==> src/rtl/gcm_pkg.sv <==
// Shared widths and state encoding for the GCM input sequencer.
package gcm_pkg;

  localparam int BLK_W = 128;
  localparam int KEY_W = 128;
  localparam int IV_W  = 96;

  typedef enum logic [1:0] {
    IDLE  = 2'd0,
    AAD   = 2'd1,
    PT    = 2'd2,
    EMPTY = 2'd3
  } seq_state_t;

endpackage

==> src/rtl/gcm_input_sequencer.sv <==
// Producer side of the AES-GCM pipeline input. Frames one descriptor plus its
// AAD/PT data stream into one-block-per-cycle pipeline beats; upstream gaps
// become bubbles because the pipeline itself cannot stall.
//
// state | meaning
// IDLE  | waiting for a descriptor; o_desc_ready high (except while o_last shows)
// AAD   | accepting AAD blocks; counter holds remaining AAD blocks
// PT    | accepting PT blocks; counter holds remaining PT blocks
// EMPTY | zero-length instance; emits a single all-zero AAD beat
module gcm_input_sequencer
  import gcm_pkg::*;
#(
  parameter int CNT_W = 16
) (
  input  logic               clk,
  input  logic               rst,
  input  logic               i_desc_valid,
  output logic               o_desc_ready,
  input  logic [0:KEY_W-1]   i_desc_key,
  input  logic [0:IV_W-1]    i_desc_iv,
  input  logic [CNT_W-1:0]   i_desc_aad_blocks,
  input  logic [CNT_W-1:0]   i_desc_pt_blocks,
  input  logic [0:BLK_W-1]   i_desc_instance_size,
  input  logic               i_data_valid,
  output logic               o_data_ready,
  input  logic [0:BLK_W-1]   i_data,
  output logic               o_valid,
  output logic [0:KEY_W-1]   o_cipher_key,
  output logic [0:BLK_W-1]   o_plain_text,
  output logic [0:BLK_W-1]   o_aad,
  output logic [0:IV_W-1]    o_iv,
  output logic [0:BLK_W-1]   o_instance_size,
  output logic               o_new_instance,
  output logic               o_pt_instance,
  output logic               o_last
);

  seq_state_t        state_q, state_d;
  logic [CNT_W-1:0]  cnt_q;
  logic [CNT_W-1:0]  pt_blocks_q;
  logic [0:KEY_W-1]  key_q;
  logic [0:IV_W-1]   iv_q;
  logic [0:BLK_W-1]  size_q;
  logic              first_q;

  logic desc_fire;
  logic data_fire;
  logic cnt_is_one;
  logic emit;
  logic beat_last;

  assign desc_fire  = i_desc_valid && o_desc_ready;
  assign data_fire  = i_data_valid && o_data_ready;
  assign cnt_is_one = (cnt_q == CNT_W'(1));

  // State register
  always_ff @(posedge clk or posedge rst) begin
    if (rst) state_q <= IDLE;
    else     state_q <= state_d;
  end

  // Next-state decode: move on when the final block of a phase is accepted
  always_comb begin
    state_d = state_q;
    case (state_q)
      IDLE: begin
        if (desc_fire) begin
          if (i_desc_aad_blocks != '0)     state_d = AAD;
          else if (i_desc_pt_blocks != '0) state_d = PT;
          else                             state_d = EMPTY;
        end
      end
      AAD:     if (data_fire && cnt_is_one) state_d = (pt_blocks_q != '0) ? PT : IDLE;
      PT:      if (data_fire && cnt_is_one) state_d = IDLE;
      EMPTY:   state_d = IDLE;
      default: state_d = IDLE;
    endcase
  end

  // Handshake and beat-framing strobes; descriptor accept is held off while the
  // previous instance's last beat is still on the outputs, guaranteeing a gap
  always_comb begin
    o_desc_ready = !rst && (state_q == IDLE) && !o_last;
    o_data_ready = !rst && ((state_q == AAD) || (state_q == PT));
    emit         = data_fire || (state_q == EMPTY);
    beat_last    = (state_q == EMPTY)
                || ((state_q == PT)  && cnt_is_one)
                || ((state_q == AAD) && cnt_is_one && (pt_blocks_q == '0));
  end

  // Block down-counter: loaded on phase entry, decremented per accepted beat
  always_ff @(posedge clk or posedge rst) begin
    if (rst) begin
      cnt_q <= '0;
    end else begin
      case (state_q)
        IDLE: if (desc_fire)
                cnt_q <= (i_desc_aad_blocks != '0) ? i_desc_aad_blocks : i_desc_pt_blocks;
        AAD:  if (data_fire)
                cnt_q <= cnt_is_one ? pt_blocks_q : (cnt_q - CNT_W'(1));
        PT:   if (data_fire)
                cnt_q <= cnt_q - CNT_W'(1);
        default: cnt_q <= cnt_q;
      endcase
    end
  end

  // Descriptor hold registers; first_q marks the next emitted beat as new_instance
  always_ff @(posedge clk or posedge rst) begin
    if (rst) begin
      key_q       <= '0;
      iv_q        <= '0;
      size_q      <= '0;
      pt_blocks_q <= '0;
      first_q     <= 1'b0;
    end else if (desc_fire) begin
      key_q       <= i_desc_key;
      iv_q        <= i_desc_iv;
      size_q      <= i_desc_instance_size;
      pt_blocks_q <= i_desc_pt_blocks;
      first_q     <= 1'b1;
    end else if (emit) begin
      first_q     <= 1'b0;
    end
  end

  // Registered pipeline beat; a cycle without an accepted block is a zero bubble
  always_ff @(posedge clk or posedge rst) begin
    if (rst) begin
      o_valid        <= 1'b0;
      o_new_instance <= 1'b0;
      o_pt_instance  <= 1'b0;
      o_last         <= 1'b0;
      o_plain_text   <= '0;
      o_aad          <= '0;
    end else begin
      o_valid        <= emit;
      o_new_instance <= emit && first_q;
      o_pt_instance  <= data_fire && (state_q == PT);
      o_last         <= emit && beat_last;
      o_plain_text   <= (data_fire && (state_q == PT))  ? i_data : '0;
      o_aad          <= (data_fire && (state_q == AAD)) ? i_data : '0;
    end
  end

  assign o_cipher_key    = key_q;
  assign o_iv            = iv_q;
  assign o_instance_size = size_q;

endmodule

==> config.mk <==
export PLATFORM = ihp-sg13g2
export DESIGN_NAME = gcm_input_sequencer
export DESIGN_NICKNAME = d
export VERILOG_FILES = /design/src/rtl/gcm_pkg.sv /design/src/rtl/gcm_input_sequencer.sv
export SDC_FILE = /design/constraint.sdc
export NUM_CORES = 1
export LEC_CHECK = 0
export BUFFER_PORTS_ARGS = -buffer_cell sg13g2_buf_2
export CORE_ASPECT_RATIO = 2
export CORE_MARGIN = 24
export CORE_UTILIZATION = 25
export DETAILED_ROUTE_END_ITERATION = 16
export GPL_TIMING_DRIVEN = 0
export REMOVE_ABC_BUFFERS = 1
export SYNTH_ARGS = -nofsm -noshare
export SYNTH_HDL_FRONTEND = slang
export SYNTH_SLANG_ARGS = --single-unit
export TNS_END_PERCENT = 50
==> constraint.sdc <==
create_clock -name clk -period 20.4 [get_ports clk]
set_input_delay 4.08 -clock clk [delete_from_list [all_inputs] [get_ports clk]]
set_output_delay 4.08 -clock clk [all_outputs]
set_load 0.03 [all_outputs]
* Yosys cells after proc, flatten, opt, wreduce, memory -nomap -nowiden *
Index checks and enable logic that the tools add are counted.

word-level totals
  register bits after elaboration = 647
  bits of input ports = 516
  output and inout port bits = 614

cells by class
  add/subtract/negate cells = 1
  eq/ne operators = 9
  muxes and demuxes = 17
  reductions and logical operators = 28

operators by type and width
  kind                   count
  $mux 128               2
  $mux 16                5
  $pmux 16 s3            1
  $reduce_bool 16->1     3
  $eq 16x1->1 const B    1
  $logic_not 16->1       1
  $sub 16x1->16 const B  1
  $logic_and 1x1->1      13
  $mux 2                 5
  $ne 2x2->1 const B     5
  $pmux 2 s4             1
  $eq 2x2->1 const B     2
  $logic_or 1x1->1       4
  $reduce_and 4->1       1
  $mux 1                 3
  $reduce_and 3->1       1
  $reduce_bool 3->1      1
  $eq 2x1->1 const B     1
  $logic_not 1->1        2
  $logic_not 2->1        1
  $reduce_bool 2->1      1

* Depth between registers and ports, before layout *
  depth after elaboration = 7
  mapped depth = 8

* Worst setup path before layout *
OpenSTA, ideal clock, no wires.

  kind = input to register
  from = input rst
  to = register cnt_q[8]
  setup time = 131 ps
  arrival time = 14744 ps
  data required time = 20269 ps
  slack = 5525 ps
  cell stages on the path = 5
  path buffers = 1
  cell sequence = buf_2 inv_1 nand4_1 a21oi_1 nor4_1

on the way
  longest elaborated chain between the ends = 6
  elaborated cells between the ends (all ways) = 10
  those cells by class = 3 x eq/ne; 7 x reduce/logical

RTL lines
  item                                   line                        source
  start, declared                        gcm_input_sequencer.sv:16   input logic rst,
  $logic_not 1->1 (no source line) (*)   n/a
  $logic_and 1x1->1 (2 in a row)         gcm_input_sequencer.sv:83   o_desc_ready = !rst && (state_q == IDLE) && !o_last;
  $logic_and 1x1->1                      gcm_input_sequencer.sv:52   assign desc_fire = i_desc_valid && o_desc_ready;
  $ne 2x2->1 (no source line)            n/a
  $reduce_and 4->1 (no source line) (*)  n/a
  end signal, assigned                   gcm_input_sequencer.sv:98   cnt_q <= (i_desc_aad_blocks != '0) ? i_desc_aad_blocks : i_desc_pt_blocks;
  end signal, assigned                   gcm_input_sequencer.sv:100  cnt_q <= cnt_is_one ? pt_blocks_q : (cnt_q - CNT_W'(1));
  end signal, assigned                   gcm_input_sequencer.sv:102  cnt_q <= cnt_q - CNT_W'(1);
  end, declared                          gcm_input_sequencer.sv:39   logic [CNT_W-1:0] cnt_q;

Mark *: on every way between the ends. The rest lies on a longest branch, timed or not.
A chain may end at the register's enable or synchronous reset.

* Worst setup path after layout *
  from = input rst
  to = output o_desc_ready

on the way
  longest elaborated chain between the ends = 3

RTL lines
  item                              line                       source
  $logic_not 1->1 (no source line)  n/a
  $logic_and 1x1->1 (2 in a row)    gcm_input_sequencer.sv:83
  end, declared                     gcm_input_sequencer.sv:18  output logic o_desc_ready,

No other way between the ends.

==> results.json <==
{
  "status": "complete, but fails checks",
  "violations": "fanout limit",
  "clockPowerShare": 0.255,
  "port-buffer-count": 1129,
  "worstSetupEndpointType": "output port",
  "start_util": 0.2524,
  "p_comb_frac": 0.237,
  "multi_input_area_sq_um": 10850,
  "drt_iter0_drc": 964,
  "slew_headroom": 0.8543,
  "cap_violations": 0,
  "top_level_ports": 1130,
  "total_power_mw": 4.717,
  "p_leak_nw": 7570,
  "route.detailed.drc": 0,
  "grt_max_degree": 17,
  "worst_pin_slew_ns": 0.3653,
  "switching_share": 0.2538,
  "die_x_um": 343.5,
  "drive_above_1_share": 0.4241,
  "max_freq_ghz": 0.1164,
  "wl_per_cell_um": 45.98,
  "fill_cells": 10660,
  "antenna_found_initial": 1,
  "syn-instance-count": 1552,
  "path_cells": "buf_2 -> nor4_2 -> buf_2",
  "grt_pass1_vias": 18730,
  "cts_hold_buf": 0,
  "finalHoldViolCount": 0,
  "switching_power_mw": 1.197,
  "place.gp.congestion": 0.6867,
  "slowest_delay_ns": 0.18,
  "critPathKind": "input port to output port",
  "r2r_end": "o_cipher_key[29]",
  "r2r_slack_ns": 17.88,
  "startpoint": "rst",
  "fanout_violations": 1,
  "drv_slew": 0,
  "grt.total_usage": 0.07725,
  "cts.sinks": 647,
  "final_nets": 3452,
  "required_ns": 16.32,
  "power_density_nw_per_um2": 78.94,
  "crit_arrival_ns": 4.51,
  "grt_pass1_wl_mm": 178.9,
  "coreArea_sq_um": 173000,
  "dp_hpwl_mm": 113.3,
  "globalRoute.totalOverflow": 0,
  "ctsLongestPathBuffers": 3,
  "seq_area_sq_um": 31700,
  "area_growth_pct": 36.89,
  "path_clk_slew_ns": 0.03,
  "r2r_start": "state_q[1]",
  "tns_ns": 0,
  "endpoint": "o_desc_ready",
  "reg2regPathDepth": 11,
  "path_max_fanout": 6,
  "postSynthAreaPerCell_sq_um": 28.13,
  "clk_latency_ns": 0.37,
  "cp_common_cell": "buf_2",
  "synth_cell_types": 33,
  "row_count": 155,
  "clock_skew_ns": 0.01758,
  "finalWirelength_mm": 135.7,
  "cts_root_buffer": "buf_16",
  "rsz0062_at_grt": "no",
  "die_h_um": 639.0,
  "max-vdd-ir-drop_v": 0.001348,
  "critPathSlowestCell": "buf_2",
  "ant_nets": 0,
  "power_frac_seq": 0.508,
  "vias": 17200,
  "ys_warn_count": 1,
  "finalCritPeriodShare": 0.4211,
  "fin_area_sq_um": 59760,
  "setup_viol": 0,
  "taps": 0,
  "drt_first_pass_iters": 5,
  "viasPerCell": 5.825,
  "die-area_sq_um": 219500,
  "hold_path_startpoint": "first_q",
  "period_minus_slack_ns": 8.591,
  "final_core_util": 0.3455,
  "htreeDepth": 4,
  "startpoint_type": "input port",
  "cts_tree": "built",
  "p_int_mw": 3.512,
  "ys_seq_area_frac": 0.7261,
  "syn-cell-area_sq_um": 43650,
  "cts_resized": 0,
  "placed_cell_area_sq_um": 54620,
  "cts_setup_buffers": 0,
  "hold_class": "register to register",
  "ys_ff_latch": 647,
  "numCtsBuffers": 98
}
-- worst min-delay path by stage --
stage | endpoint | depth (start not counted)
floorplan | o_new_instance | 1
finish | o_new_instance | 1
CTS | o_new_instance | 1
global route | o_new_instance | 1
detailed placement | o_new_instance | 1
global placement | o_new_instance | 1
-- flip-flops by register name, indices dropped and copies added, names as in the netlist --
register,flops
o_aad,128
o_cipher_key,128
o_instance_size,128
o_plain_text,128
o_iv,96
cnt_q,16
pt_blocks_q,16
state_q,2
first_q,1
o_last,1
o_new_instance,1
o_pt_instance,1
o_valid,1
-- power groups by stage --
| stage | Sequential [mW] | Combinational (mW) | Clock (mW) |
|---|---|---|---|
| 3_5_place_dp | 2.41 | 1.12 | 0 |
| 5_1_grt | 2.42 | 1.17 | 1.26 |
| 6_report | 2.40 | 1.12 | 1.20 |
| 4_1_cts | 2.40 | 1.12 | 1.21 |
| 3_3_place_gp | 2.50 | 1.47 | 0 |
| 2_1_floorplan | 2.80 | 0.529 | 0 |
-- cell families after synthesis --
| kind of cell | share of synthesized area |
|---|---|
| DFF | 0.7261 |
| muxes | 0.1530 |
| buffers and inverters | 0.02531 |
| xor gates and xnor gates | 0.001995 |
| AOI/OAI and AO/OA | 0.01276 |
| and+or+nand+nor | 0.08092 |
-- per-layer routing --
metal	track usage	up-vias	wire length, um
Metal5	0.0004539	-	246
Metal4	0.005941	10	4231
Metal2	0.1620	8242	59550
Metal3	0.1420	325	71700
Metal1	-	8619	-
-- cell usage in the layout, fill, tap and decap left out, types with 3 or more instances in the layout --
cell type and instances:
nand2b_1 12, or4_1 3, buf_2 1129, nor3_2 5, xor2_1 3, a21o_1 5, inv_1 11, nand2_1 16
o21ai_1 19, and2_1 268, nor4_2 3, nor2b_1 3, a21oi_1 19, buf_1 244, nor2_1 19, nor4_1 16
a22oi_1 3, xnor2_1 3, nand4_1 5, a221oi_1 8, mux2_1 368, or3_1 4, nand3_1 8, buf_16 113
dfrbpq_1 647, nor3_1 9
-- critical path, delay by kind of cell --
| family | cells | cell delay (ns) |
|---|---|---|
| buffers and inverters | 2 | 0.28 |
| AND/OR/NAND/NOR | 1 | 0.15 |
-- cell usage after synthesis --
cell type  instances  area share
dfrbpq_1         647        0.73
mux2_1           368        0.15
and2_1           268       0.056
buf_2             45      0.0094
buf_4             37       0.012
a21oi_1           19      0.0039
nor2_1            19      0.0032
o21ai_1           19      0.0039
nand2_1           16      0.0027
nor4_1            16      0.0040
nand2b_1          12      0.0025
inv_1             10      0.0012
nor3_1             9      0.0019
a221oi_1           8      0.0027
nand3_1            8      0.0017
a21o_1             5      0.0015
buf_1              5     0.00083
nand4_1            5      0.0012
nor3_2             5      0.0019
or3_1              4      0.0012
a22oi_1            3     0.00075
nor2b_1            3     0.00062
nor4_2             3      0.0015
or4_1              3      0.0010
xnor2_1            3      0.0010
xor2_1             3      0.0010
and3_1             2     0.00058
and4_1             2     0.00067
buf_16             1      0.0010
buf_8              1     0.00054
nand3b_1           1     0.00029
nor2_2             1     0.00025
or2_1              1     0.00021
-- metrics by stage --
step	std cells	worst slack, ns	hold WS, ns
2_1_floorplan	1463	5.252	0.2544
3_5_place_dp	2836	11.82	0.2618
6_report	2952	11.81	0.2726
5_1_grt	2950	11.78	0.2917
3_3_place_gp	2592	0.8156	0.2616
4_1_cts	2950	11.82	0.2776
-- final cells by class --
| cell class | instances | share of cell area |
|---|---|---|
| Antenna cell | 2 | 0.0001822 |
| Multi-Input combinational cell | 806 | 0.1816 |
| Clock buffer | 113 | 0.08577 |
| Inverter | 10 | 0.0009109 |
| Timing Repair Buffer | 1373 | 0.2010 |
| Clock inverter | 1 | 0.00009109 |
| Sequential cell | 647 | 0.5304 |
(Power assumes the default switching activity.)
